<file path="src/rtl/sdram_frame_reader.sv">
// rtl/sdram_frame_reader.sv - burst-reads one stored frame from SDRAM and streams its pixels
//
// Purpose: issues sequential BurstLengthSDRAM-word read requests starting at
// BaseAddr, captures each burst into one of two ping-pong buffers and drains
// the buffers as a valid/ready pixel stream with line/frame end markers.
//
// Ports:
//   CLK, RST                  clock, asynchronous active-low reset
//   i_start                   one-cycle pulse, starts a frame read when idle
//   o_busy, o_done            frame in progress / one-cycle completion pulse
//   o_sdram_enable/rw/addr    one-cycle read request to the SDRAM controller
//   i_sdram_busy              controller cannot accept a request
//   i_sdram_valid_rd/data     read word strobe and data from the controller
//   o_pixel, o_valid, i_ready pixel stream handshake
//   o_line_end, o_frame_end   markers qualifying o_pixel
//   o_overrun                 sticky flag for read words arriving outside a burst
module sdram_frame_reader #(
  parameter int FrameWidth        = 640,
  parameter int FrameHeight       = 480,
  parameter int PixelBitWidth     = 16,
  parameter int AddressWidthSDRAM = 24,
  parameter int BurstLengthSDRAM  = 8,
  parameter int BaseAddr          = 0
) (
  input  logic                         CLK,
  input  logic                         RST,
  input  logic                         i_start,
  output logic                         o_busy,
  output logic                         o_done,
  output logic                         o_sdram_enable,
  output logic                         o_sdram_rw,
  output logic [AddressWidthSDRAM-1:0] o_sdram_addr,
  input  logic                         i_sdram_busy,
  input  logic                         i_sdram_valid_rd,
  input  logic [PixelBitWidth-1:0]     i_sdram_data,
  output logic [PixelBitWidth-1:0]     o_pixel,
  output logic                         o_valid,
  input  logic                         i_ready,
  output logic                         o_line_end,
  output logic                         o_frame_end,
  output logic                         o_overrun
);

  localparam int AW          = AddressWidthSDRAM;
  localparam int TotalPixels = FrameWidth * FrameHeight;
  localparam int NumBursts   = TotalPixels / BurstLengthSDRAM;
  localparam int BurstW      = (NumBursts > 1) ? $clog2(NumBursts) : 1;
  localparam int WordW       = (BurstLengthSDRAM > 1) ? $clog2(BurstLengthSDRAM) : 1;
  localparam int ColW        = (FrameWidth > 1) ? $clog2(FrameWidth) : 1;
  localparam int RowW        = (FrameHeight > 1) ? $clog2(FrameHeight) : 1;

  localparam logic [BurstW-1:0] LastBurst = BurstW'(NumBursts - 1);
  localparam logic [WordW-1:0]  LastWord  = WordW'(BurstLengthSDRAM - 1);
  localparam logic [ColW-1:0]   LastCol   = ColW'(FrameWidth - 1);
  localparam logic [RowW-1:0]   LastRow   = RowW'(FrameHeight - 1);
  localparam logic [AW-1:0]     BaseAddrW = AW'(BaseAddr);

  typedef enum logic [1:0] {
    IDLE,
    ISSUE,
    COLLECT,
    FINISH
  } state_e;

  state_e              state_q;
  logic                busy_q;
  logic                done_q;
  logic                overrun_q;
  logic [BurstW-1:0]   burst_q;
  logic [WordW-1:0]    word_q;
  logic                fill_sel_q;
  logic                drain_sel_q;
  logic [1:0]          full_q;
  logic [WordW-1:0]    rd_idx_q;
  logic [ColW-1:0]     col_q;
  logic [RowW-1:0]     row_q;

  logic [PixelBitWidth-1:0] pix_mem [2][BurstLengthSDRAM];

  logic          req_fire;
  logic          capture;
  logic          drain_full;
  logic          handshake;
  logic          last_pixel;
  logic [AW-1:0] req_addr;

  // The request is combinational on the controller's busy so that it goes out
  // in the very cycle the controller frees up; the address wraps naturally.
  assign req_fire   = (state_q == ISSUE) && !i_sdram_busy && !full_q[fill_sel_q];
  assign capture    = (state_q == COLLECT) && i_sdram_valid_rd;
  assign drain_full = full_q[drain_sel_q];
  assign handshake  = drain_full && i_ready;
  assign last_pixel = (col_q == LastCol) && (row_q == LastRow);
  assign req_addr   = BaseAddrW + AW'(burst_q) * AW'(BurstLengthSDRAM);

  assign o_busy         = busy_q;
  assign o_done         = done_q;
  assign o_overrun      = overrun_q;
  assign o_sdram_enable = req_fire;
  assign o_sdram_rw     = req_fire;
  assign o_sdram_addr   = req_fire ? req_addr : '0;
  assign o_valid        = drain_full;
  assign o_pixel        = drain_full ? pix_mem[drain_sel_q][rd_idx_q] : '0;
  assign o_line_end     = drain_full && (col_q == LastCol);
  assign o_frame_end    = drain_full && last_pixel;

  always_ff @(posedge CLK) begin
    if (capture) begin
      pix_mem[fill_sel_q][word_q] <= i_sdram_data;
    end
  end

  always_ff @(posedge CLK or negedge RST) begin
    if (!RST) begin
      state_q     <= IDLE;
      busy_q      <= 1'b0;
      done_q      <= 1'b0;
      overrun_q   <= 1'b0;
      burst_q     <= '0;
      word_q      <= '0;
      fill_sel_q  <= 1'b0;
      drain_sel_q <= 1'b0;
      full_q      <= '0;
      rd_idx_q    <= '0;
      col_q       <= '0;
      row_q       <= '0;
    end else begin
      done_q <= 1'b0;

      if (i_sdram_valid_rd && (state_q != COLLECT)) begin
        overrun_q <= 1'b1;
      end

      // Drain side runs independently of the request FSM; the fill side only
      // ever touches the other buffer, so both full-flag updates can land together.
      if (handshake) begin
        if (rd_idx_q == LastWord) begin
          rd_idx_q            <= '0;
          full_q[drain_sel_q] <= 1'b0;
          drain_sel_q         <= !drain_sel_q;
        end else begin
          rd_idx_q <= rd_idx_q + WordW'(1);
        end
        if (col_q == LastCol) begin
          col_q <= '0;
          row_q <= (row_q == LastRow) ? '0 : row_q + RowW'(1);
        end else begin
          col_q <= col_q + ColW'(1);
        end
      end

      case (state_q)
        IDLE: begin
          if (i_start) begin
            state_q     <= ISSUE;
            busy_q      <= 1'b1;
            overrun_q   <= 1'b0;
            burst_q     <= '0;
            word_q      <= '0;
            fill_sel_q  <= 1'b0;
            drain_sel_q <= 1'b0;
            full_q      <= '0;
            rd_idx_q    <= '0;
            col_q       <= '0;
            row_q       <= '0;
          end
        end
        ISSUE: begin
          if (req_fire) begin
            state_q <= COLLECT;
          end
        end
        COLLECT: begin
          if (i_sdram_valid_rd) begin
            if (word_q == LastWord) begin
              word_q             <= '0;
              full_q[fill_sel_q] <= 1'b1;
              fill_sel_q         <= !fill_sel_q;
              burst_q            <= burst_q + BurstW'(1);
              state_q            <= (burst_q == LastBurst) ? FINISH : ISSUE;
            end else begin
              word_q <= word_q + WordW'(1);
            end
          end
        end
        FINISH: begin
          if (handshake && last_pixel) begin
            done_q  <= 1'b1;
            busy_q  <= 1'b0;
            state_q <= IDLE;
          end
        end
        default: state_q <= IDLE;
      endcase
    end
  end

endmodule

</file>
<file path="config.mk">
export PLATFORM = ihp-sg13g2
export DESIGN_NAME = sdram_frame_reader
export DESIGN_NICKNAME = d
export VERILOG_FILES = /design/src/rtl/sdram_frame_reader.sv
export SDC_FILE = /design/constraint.sdc
export NUM_CORES = 1
export LEC_CHECK = 0
export BUFFER_PORTS_ARGS = -buffer_cell sg13g2_buf_2
export CORE_ASPECT_RATIO = 0.9
export CORE_MARGIN = 20
export CORE_UTILIZATION = 53
export CTS_CLUSTER_SIZE = 8
export DETAILED_ROUTE_END_ITERATION = 16
export GPL_TIMING_DRIVEN = 0
export PLACE_DENSITY = 0.76
export SLEW_MARGIN = 20
export SYNTH_ARGS = -nofsm -noshare
export SYNTH_HDL_FRONTEND = slang
export SYNTH_SLANG_ARGS = --single-unit
export TNS_END_PERCENT = 20
</file>
<file path="constraint.sdc">
create_clock -name CLK -period 1.2 [get_ports CLK]
set_input_delay 0.24 -clock CLK [delete_from_list [all_inputs] [get_ports CLK]]
set_output_delay 0.24 -clock CLK [all_outputs]
set_load 0.1 [all_outputs]
</file>
# Yosys cells after proc, flatten, opt, wreduce, memory -nomap -nowiden
# Memory sizes are Yosys's and may differ from the RTL's.
# Index checks and enable logic that the tools add are counted.
# totals
regBits	50
mem_bits_rw	256
input_bits	22
wordCells	134
memories	1
# mem_list
name	depth	width	read_ports	rd_clocked_by_memory_dff	write_ports	line_no	text
pix_mem	2	128	1	0	1	78	logic [PixelBitWidth-1:0] pix_mem [2][BurstLengthSDRAM];
# classes
add_sub_neg	5
magnitude_cmp	7
n_eq_ne	14
n_mux	67
bitwise	5
n_reduce_logical	23
# ops
operator	count
128-bit two-way mux	1
16-bit two-way mux	7
16-bit binary-select mux with 3-bit select	1
16-bit demux with 3-bit select	1
9-bit two-way mux	5
10-bit two-way mux	4
16-bit one-hot mux with 2 select lines	1
2-bit two-way mux	11
1-bit two-way mux	21
3-bit two-way mux	7
19-bit two-way mux	1
16-bit by 1-bit adder with 16-bit output (second input constant)	1
16-bit == test (second input constant)	1
1-bit logical AND	12
10-bit by 1-bit adder with 10-bit output (second input constant)	1
10-bit == test (second input constant)	1
2-bit != test (second input constant)	5
9-bit by 1-bit adder with 9-bit output (second input constant)	1
9-bit == test (second input constant)	1
4-bit >= comparator (second input constant)	2
3-bit inverter with 4-bit output	2
2-bit one-hot mux with 4 select lines	1
3-bit by 1-bit adder with 3-bit output (second input constant)	2
3-bit == test (second input constant)	2
19 further kinds	29

# Depth between registers and ports, before layout
# Gate-level depths: netlist of run 1.
# logic_depth
word_depth	12
mapped_depth	9
depth_no_buf	5

# Worst setup path after synthesis of run 1
# Ideal clock, no wire load.
# synth_path
path_kind	register -> output
from	register col_q[3]
to	output port o_frame_end
t_arrival_ns	1.580
t_required_ns	0.960
slack_ns	-0.620
path_stages_with_launch	6
path_buffers	1
path_cell_list	dfrbpq_1 > and4_1 > and4_1 > buf_2 > and4_1 > and3_1
# synth_between
elab_chain_len	3
# synth_lines
element	line_no	text
start: declaration	75	logic [ColW-1:0] col_q;
start signal: assignment	148	col_q <= col_q + ColW'(1);
10-bit == test	93	assign last_pixel = (col_q == LastCol) && (row_q == LastRow);
1-bit logical AND	93	
1-bit logical AND	105	assign o_frame_end = drain_full && last_pixel;
end: declaration	40	output logic o_frame_end,
# Every way passes these cells.

# Final worst setup path of run 1
# layout_path
from	register rd_idx_q[1]
to	output port o_pixel[14]
# layout_between
elab_chain_len	5
# layout_lines
element	line_no	text
start: declaration	74	logic [WordW-1:0] rd_idx_q;
start signal: assignment	142	rd_idx_q <= rd_idx_q + WordW'(1);
3-bit inverter with 4-bit output (implied by the code)	103	assign o_pixel = drain_full ? pix_mem[drain_sel_q][rd_idx_q] : '0;
16-bit binary-select mux with 3-bit select	103	
16-bit two-way mux (implied by the code) (2 in a row)	103	
16-bit two-way mux	103	
end: declaration	36	output logic [PixelBitWidth-1:0] o_pixel,
# Every way passes these cells. The select of a mux whose other input is x is not followed.

==> results of run 1 <==
[where the power goes]
| part | switching [W] | internal (W) | total (W) |
|---|---|---|---|
| registers | 0.00127 | 0.0184 | 0.0197 |
| clock network | 0.00310 | 0.00550 | 0.00860 |
| logic | 0.00353 | 0.00584 | 0.00937 |
| total | 0.00790 | 0.0298 | 0.0377 |
[Yosys cell counts (all sizes together), types with 2 or more instances]
cell	instances
nand3	19
and4	7
o21ai	45
mux2	259
nor4	3
nand3b	2
and2	23
nand4	14
a21oi	19
buf	126
nand2b	27
inv	13
nor2	50
xnor2	8
xor2	22
and3	11
mux4	62
or2	2
nor2b	10
nand2	21
a21o	3
nor3	12
dfrbpq	306
a22oi	18
[how the worst min path moves through the flow]
| stage | start | endpoint | slack [ns] |
|---|---|---|---|
| global placement | o_overrun | o_overrun | 0.30 |
| floorplan | col_q[7] | col_q[9] | 0.29 |
| CTS | i_sdram_valid_rd | o_overrun | 0.10 |
| global route | i_sdram_valid_rd | o_overrun | 0.13 |
| detailed placement | col_q[7] | col_q[9] | 0.30 |
| finish | i_sdram_valid_rd | o_overrun | 0.14 |
[timing repair]
item | 4_1_cts | 5_1_grt
endpoints found under the setup margin | 321 | 316
pin swaps | 27 | 36
setup buffers | 27 | 43
resized for setup | 287 | 136
[layout make-up]
type                            instances  area share
Clock buffer                           50     0.05803
Inverter                               13    0.002439
Multi-Input combinational cell        639      0.2893
Tie cell                              264     0.05366
Timing Repair Buffer                  189      0.1132
Sequential cell                       306      0.4204
Buffer                                117     0.06306
[cell families (layout without fill, tap and decap cells)]
logic type,Yosys count,count (layout),share of synthesized area
XOR/XNOR,30,30,0.01632
AO/OA/AOI/OAI,86,86,0.03105
AND/OR/NAND/NOR,202,202,0.06956
other,2,264,0.0005439
flip-flops,306,306,0.5617
buffers and inverters,139,369,0.05609
multiplexers,321,321,0.2647
[state kept, by name (all words and copies together), names as in the netlist, 2 cells and up]
register,flops
burst_q,16
col_q,10
full_q,2
pix_mem,256
rd_idx_q,3
row_q,9
state_q,2
word_q,3
[metrics by stage]
step                instance area (um^2)  power, W
finish                             35710   0.03767
global route                       35710   0.03866
CTS                                34030   0.03628
detailed placement                 29810   0.02688
global placement                   29260   0.02635
floorplan                          28860   0.02508
[metal layers]
metal | vias up | GRT usage | wire length [um]
Metal2 | 4905 | 0.2421 | 31510
Metal3 | 348 | 0.1707 | 26650
Metal5 | - | 0 | 0
Metal1 | 4917 | - | -
Metal4 | 0 | 0.001463 | 2699
[critical path: stages (launching register included)]
cell and delay, ns:
dfrbpq_2 0.20, buf_16 0.09, buf_16 0.07, buf_16 0.08
nor2b_1 0.08, a21oi_1 0.07, mux4_1 0.21, o21ai_1 0.20
buf_8 0.17
==> results.py, run 1 <==
metrics = {
    "run_status": {
        "run_status": "complete, but fails checks",
        "violations": "negative setup slack",
    },
    "sta": {
        "drv_fanout": 0,
        "hold_viol_final": 0,
        "period_needed_ns": 1.734,
        "setup_slack_ns": -0.5338,
        "slew-limit-headroom": 0.8314,
        "fmax_mhz": 576.8,
        "worst_pin_slew_ns": 0.4227,
        "rsz0062_at_grt": "yes",
        "holdWs_ns": 0.1371,
        "finClkSkew_ns": 0.01559,
        "setup_viol": 281,
        "slew_violations": 0,
        "fin_tns_setup_ns": -60.40,
        "fin_crit_sh": 1.445,
    },
    "route": {
        "drt_pass1_iterations": 4,
        "final_antenna_net_count": 0,
        "drc": 0,
        "via_per_inst": 6.445,
        "drt_iter0_markers": 687,
        "post_drt_wl_per_cell_um": 38.57,
        "drt-total-wl_mm": 60.86,
        "vias": 10170,
    },
    "cells_and_area": {
        "regArea_mm2": 0.01501,
        "final_cell_mix": "dfrbpq_1 (295), mux2_1 (258), tiehi (256)",
        "finalNonFillerCells": 1578,
        "multi_input_area_mm2": 0.01033,
        "drive_above_1_share": 0.1952,
        "final_common_cell": "dfrbpq_1",
        "n_fill_cell": 1810,
        "layout.nets": 1600,
        "diodes": 0,
        "finish.utilization": 0.7273,
        "areaGrowthSynthToFinish_pct": 33.81,
    },
    "placement": {
        "dp_hpwl_mm": 39.58,
        "place_inst": 1468,
        "io_buffers": 44,
        "gp_congestion": 0.4729,
        "preCtsSetupSlack_ns": -1.453,
    },
    "global_route": {
        "track_usage": 0.1018,
        "first_global_vias": 10150,
        "antenna_found_initial": 0,
        "grt_first_pass_wirelength_mm": 81.01,
        "grt-ovfl-total": 0,
        "grt_max_degree": 9,
    },
    "clock_tree": {
        "htreeDepth": 3,
        "hold_buffers": 0,
        "cts_buffers": 48,
        "cts_tree": "built",
        "ctsLongestPathBuffers": 3,
        "path_clk_slew_ns": 0.03,
        "ctsRootBufferMaster": "buf_8",
        "numClockSinks": 306,
        "clock_latency_ns": 0.32,
    },
    "min_path": {
        "hold_depth": 3,
        "holdCritPathClass": "in2reg",
    },
    "synth": {
        "synth_seq_area_share": 0.5617,
        "ys_ff_latch": 306,
        "ys_types": 38,
        "synthDominantCellAreaShare": 0.5617,
        "synthesis.area_mm2": 0.02669,
        "syn_area_per_cell_um2": 24.57,
        "synth_area_leader_cell": "dfrbpq_1",
        "synthTopCellsByArea": "dfrbpq_1 (56%), mux2_1 (18%), mux4_1 (8.9%)",
        "synthCells": 1086,
        "ys.flop_type": "dfrbpq_1",
        "yosys_warnings": 1,
    },
    "floorplanning": {
        "die_h_um": 252.9,
        "io_pins": 70,
        "core_mm2": 0.04910,
        "rows": 55,
        "start_util": 0.5435,
        "die_w_um": 276.5,
        "tapCellCount": 0,
        "die_area_mm2": 0.06993,
    },
    "setup_path": {
        "crit_path_end_kind": "output pin",
        "critPathKind": "reg2out",
        "cp_max_fo": 8,
        "r2r_slack_ns": -0.38,
        "crit_path_start_kind": "flip-flop",
        "required_ns": 0.96,
        "worstSetupStartpoint": "rd_idx_q[1]",
        "worstRegToRegCells": 10,
        "worstPathArrival_ns": 1.49,
        "r2r-start": "state_q[0]",
        "r2r_end": "pix_mem[1][70]",
        "critPathCapture": "o_pixel[14]",
    },
    "power_and_ir_drop": {
        "leakage_nw": 1222,
        "power_density_mw_per_mm2": 1055,
        "max-vdd-ir-drop_v": 0.01461,
    },
    "flow_run": {
        "drv_cap": 0,
    },
}
(Power assumes the default switching activity.)
==> run 2: changes to the inputs <==
Settings changed: CTS_BUF_LIST set to sg13g2_buf_16.
==> results.py, run 2 (synthesis gave the netlist of run 1 again) <==
metrics = {
    "run_status": {
        "run_status": "complete, but fails checks",
        "violations": "negative setup slack",
    },
    "cells_and_area": {
        "diodes": 0,
        "design_area_mm2": 0.03543,
        "final_common_cell": "dfrbpq_1",
        "drive_above_1_share": 0.1811,
        "largest_register_ffs": 256,
        "areaGrowthSynthToFinish_pct": 32.75,
        "biggestRegsByFlops": "pix_mem: 256 flops, burst_q: 16 flops, col_q: 10 flops",
        "top_register": "pix_mem",
        "layout.nets": 1607,
        "finalNonFillerCells": 1585,
        "final_cell_mix": "dfrbpq_1 (296), mux2_1 (258), tiehi (256)",
    },
    "route": {
        "final_antenna_net_count": 0,
        "wl_metal4_mm": 1.981,
        "drt-total-wl_mm": 58.33,
        "via_per_inst": 6.212,
        "drt_iter0_markers": 507,
        "wl_metal2_mm": 30.30,
        "route.metal3.wl_mm": 26.05,
        "drt_pass1_iterations": 5,
        "drc": 0,
        "post_drt_wl_per_cell_um": 36.80,
        "vias": 9846,
    },
    "setup_path": {
        "critPathKind": "reg2out",
        "cpLargestDelayFamily": "buffers and inverters",
        "path_depth": 8,
        "required_ns": 0.96,
        "r2r_end": "pix_mem[1][94]",
        "worstPathCellList": "buf_16, buf_16, buf_16, nor2b_1, a21oi_1, mux4_1, o21ai_1, buf_8",
        "worstRegToRegCells": 11,
        "critPathCapture": "o_pixel[14]",
        "worstPathArrival_ns": 1.50,
        "worstSetupStartpoint": "rd_idx_q[1]",
        "r2r-start": "state_q[0]",
        "cp_max_fo": 7,
        "r2r_slack_ns": -0.43,
        "path_common_cell": "buf_16",
        "crit_path_end_kind": "output pin",
        "crit_path_start_kind": "flip-flop",
        "crit_buf_inv": 4,
        "max_stage_delay_ns": 0.24,
        "cp_slowest_cell": "o21ai_1",
    },
    "floorplanning": {
        "core_mm2": 0.04910,
        "start_util": 0.5435,
        "die_h_um": 252.9,
        "tapCellCount": 0,
        "rows": 55,
        "die_area_mm2": 0.06993,
        "die_w_um": 276.5,
        "io_pins": 70,
    },
    "global_route": {
        "track_usage": 0.1032,
        "grt-ovfl-total": 0,
        "first_global_vias": 10260,
        "grt_max_degree": 9,
        "antenna_found_initial": 0,
        "grt_first_pass_wirelength_mm": 82.16,
    },
    "sta": {
        "holdWs_ns": 0.2077,
        "period_needed_ns": 1.744,
        "worst_pin_slew_ns": 0.3718,
        "slew-limit-headroom": 0.8517,
        "setup_viol": 303,
        "fmax_mhz": 573.4,
        "setup_slack_ns": -0.5438,
        "finClkSkew_ns": 0.006230,
        "fin_crit_sh": 1.453,
        "drv_fanout": 0,
        "hold_viol_final": 0,
        "rsz0062_at_grt": "yes",
        "slew_violations": 0,
    },
    "clock_tree": {
        "clock_latency_ns": 0.26,
        "numClockSinks": 306,
        "path_clk_slew_ns": 0.03,
        "ctsRootBufferMaster": "buf_16",
        "cts_tree": "built",
        "htreeDepth": 3,
        "cts_buffers": 48,
        "hold_buffers": 0,
        "ctsLongestPathBuffers": 3,
    },
    "power_and_ir_drop": {
        "power_density_mw_per_mm2": 1073,
        "finalPower_w": 0.03801,
        "max-vdd-ir-drop_v": 0.01105,
        "leakage_nw": 1228,
    },
    "placement": {
        "place_inst": 1468,
        "gp_congestion": 0.4729,
        "preCtsSetupSlack_ns": -1.453,
        "io_buffers": 44,
        "postPlaceCellArea_mm2": 0.02981,
        "dp_hpwl_mm": 39.58,
    },
    "min_path": {
        "holdCritPathClass": "in2reg",
    },
    "flow_run": {
        "drv_cap": 0,
    },
}
==> run 2: tightest hold or removal path, cell delays in order <==
cell	delay [ns]
buf_8	0.06
nor2_1	0.05
a21oi_1	0.06
==> run 2: power breakdown <==
group	total (W)	switching (W)	internal, W
Sequential	0.0197	0.00123	0.0184
Combinational	0.00916	0.00345	0.00571
Clock	0.00918	0.00312	0.00606
==> run 2: how the worst min path moves through the flow <==
stage                     cells after the start         to             start  slack (ns)
final                                         3  o_overrun  i_sdram_valid_rd        0.21
after CTS                                     3  o_overrun  i_sdram_valid_rd        0.14
after global placement                        2  o_overrun         o_overrun        0.30
after detailed placement                      2   col_q[9]          col_q[7]        0.30
after global routing                          3  o_overrun  i_sdram_valid_rd        0.18
after floorplan                               2   col_q[9]          col_q[7]        0.29
==> run 2: area by class of cell <==
| class | count | area, um^2 |
|---|---|---|
| plain buffers | 116 | 2043 |
| clock buffers | 50 | 2268 |
| fillers | 1836 | 13670 |
| inverters | 13 | 87.09 |
| multi-input cells | 639 | 10280 |
| flip-flops and latches | 306 | 15010 |
| tie cells | 264 | 1916 |
| repair buffers | 197 | 3825 |
==> run 2: routing by layer <==
metal / GRT usage / up-vias / part of all wire
Metal5: 0 / - / 0
Metal4: 0.003109 / 0 / 0.034
Metal3: 0.1717 / 234 / 0.45
Metal2: 0.2454 / 4674 / 0.52
Metal1: - / 4938 / -
==> run 2: metrics by stage <==
| step | util | setup TNS (ns) |
|---|---|---|
| 6_report | 0.7215 | -70.94 |
| 5_1_grt | 0.7215 | -86.30 |
| 4_1_cts | 0.7037 | -42.06 |
| 3_5_place_dp | 0.6072 | -129.68 |
| 3_3_place_gp | 0.5959 | -31.91 |
| 2_1_floorplan | - | -11.93 |
==> run 2: what timing repair did <==
| item | CTS | global route |
|---|---|---|
| gates resized for setup | 311 | 55 |
| pin swaps | 32 | 24 |
| endpoints found under the hold margin | 0 | 0 |
| setup endpoints to repair | 321 | 316 |
| setup buffers | 31 | 46 |
==> run 3: changes to the inputs <==
Settings changed: CORE_ASPECT_RATIO 0.9 to 1.1, PLACE_DENSITY 0.76 to 0.73.
Clock period 1.2 ns to 2.1 ns, I/O delays scaled along.
==> results.py, run 3 (synthesis gave the netlist of run 1 again) <==
metrics = {
    "route": {
        "drt-total-wl_mm": 53.62,
        "route.metal3.wl_mm": 23.70,
        "post_drt_wl_per_cell_um": 35.32,
        "drt_pass1_iterations": 4,
        "drc": 0,
        "wl_metal4_mm": 1.529,
        "final_antenna_net_count": 0,
        "wl_metal2_mm": 28.38,
        "drt_iter0_markers": 436,
        "via_per_inst": 6.198,
        "vias": 9408,
    },
    "cells_and_area": {
        "layout.nets": 1540,
        "drive_above_1_share": 0.1311,
        "biggestRegsByFlops": "pix_mem: 256 flops, burst_q: 16 flops, col_q: 10 flops",
        "n_fill_cell": 2144,
        "final_common_cell": "dfrbpq_1",
        "top_register": "pix_mem",
        "diodes": 0,
        "largest_register_ffs": 256,
        "finish.utilization": 0.6599,
        "final_cell_mix": "dfrbpq_1 (305), mux2_1 (258), tiehi (256)",
        "areaGrowthSynthToFinish_pct": 21.79,
    },
    "setup_path": {
        "crit_path_end_kind": "output pin",
        "critPathCapture": "o_pixel[14]",
        "worstSetupStartpoint": "rd_idx_q[1]",
        "r2r-start": "state_q[1]",
        "cp_max_fo": 8,
        "crit_path_start_kind": "flip-flop",
        "r2r_end": "burst_q[3]",
        "r2r_slack_ns": 0.29,
        "required_ns": 1.68,
        "critPathKind": "reg2out",
        "worstRegToRegCells": 11,
        "worstPathArrival_ns": 1.59,
    },
    "floorplanning": {
        "core_mm2": 0.04925,
        "start_util": 0.5418,
        "die_h_um": 275.3,
        "io_pins": 70,
        "rows": 61,
        "die_area_mm2": 0.06992,
        "tapCellCount": 0,
        "die_w_um": 254.0,
    },
    "clock_tree": {
        "ctsLongestPathBuffers": 3,
        "ctsRootBufferMaster": "buf_16",
        "path_clk_slew_ns": 0.02,
        "htreeDepth": 3,
        "hold_buffers": 0,
        "numClockSinks": 306,
        "cts_buffers": 48,
        "clock_latency_ns": 0.26,
        "cts_tree": "built",
    },
    "sta": {
        "period_needed_ns": 2.007,
        "worst_pin_slew_ns": 0.4378,
        "setup_viol": 0,
        "slew_violations": 0,
        "drv_fanout": 0,
        "fin_crit_sh": 0.9557,
        "fmax_mhz": 498.2,
        "hold_viol_final": 0,
        "slew-limit-headroom": 0.8254,
        "holdWs_ns": 0.3019,
        "finClkSkew_ns": 0.005606,
        "rsz0062_at_grt": "yes",
    },
    "min_path": {
        "holdCritPathClass": "reg2reg",
    },
    "run_status": {
        "run_status": "complete, no violations",
    },
    "placement": {
        "io_buffers": 44,
        "gp_congestion": 0.4773,
        "dp_hpwl_mm": 40.36,
    },
    "global_route": {
        "grt-ovfl-total": 0,
        "track_usage": 0.1013,
        "grt_first_pass_wirelength_mm": 79.77,
        "grt_max_degree": 9,
        "antenna_found_initial": 0,
        "first_global_vias": 10010,
    },
    "flow_run": {
        "drv_cap": 0,
    },
    "power_and_ir_drop": {
        "leakage_nw": 1310,
        "power_density_mw_per_mm2": 636.3,
        "max-vdd-ir-drop_v": 0.008930,
        "finalPower_w": 0.02068,
    },
}
run 3: metal layers:
metal | vias to the layer above | track usage | share of wire
Metal3 | 210 | 0.1626 | 0.44
Metal5 | - | 0 | 0.00017
Metal4 | 6 | 0.001358 | 0.029
Metal2 | 4402 | 0.2503 | 0.53
Metal1 | 4790 | - | -
run 3: stage by stage:
stage                     std cells  setup WS (ns)  setup TNS (ns)  area, um^2
after floorplan                1348         0.1002               0       28590
after global placement         1392        0.05097               0       28990
after detailed placement       1470        -0.6949          -7.422       29550
after CTS                      1519      0.0005217               0       32300
after global routing           1518      -0.003720       -0.003720       32500
final                          1518        0.09296               0       32500
run 3: worst min path at each step:
stage / from / to / slack [ns] / depth (start not counted)
global route: o_busy / o_busy / 0.32 / 2
finish: o_busy / o_busy / 0.30 / 2
detailed placement: o_busy / o_busy / 0.30 / 2
CTS: o_busy / o_busy / 0.31 / 2
global placement: o_busy / o_busy / 0.29 / 2
floorplan: col_q[7] / col_q[9] / 0.29 / 2
run 3: worst max-delay path, stage by stage, from the launching register on:
cell and delay [ns]:
dfrbpq_1 0.17, buf_4 0.11, buf_16 0.09, buf_2 0.12, buf_4 0.18, a21oi_1 0.09, mux4_1 0.23, o21ai_1 0.13
buf_4 0.20
run 3: power by group:
part           total [W]  internal, W  switching, W
Combinational    0.00429      0.00256       0.00173
Sequential        0.0112       0.0105      0.000659
Clock            0.00520      0.00346       0.00174
run 3: final cells by class:
| type | count | area (um^2) | share of cell area |
|---|---|---|---|
| multi-input cells | 639 | 10190 | 0.3135 |
| flip-flops and latches | 306 | 14990 | 0.4613 |
| plain buffers | 123 | 1491 | 0.04589 |
| repair buffers | 123 | 1569 | 0.04829 |
| clock buffers | 50 | 2268 | 0.06978 |
| tie cells | 264 | 1916 | 0.05895 |
| inverters | 13 | 74.39 | 0.002289 |
run 3: repair_timing:
action                     in CTS  in global routing
setup endpoints to repair      30                 28
setup buffers                   1                  0
pin swaps                       5                  5
gates resized for setup        94                 30
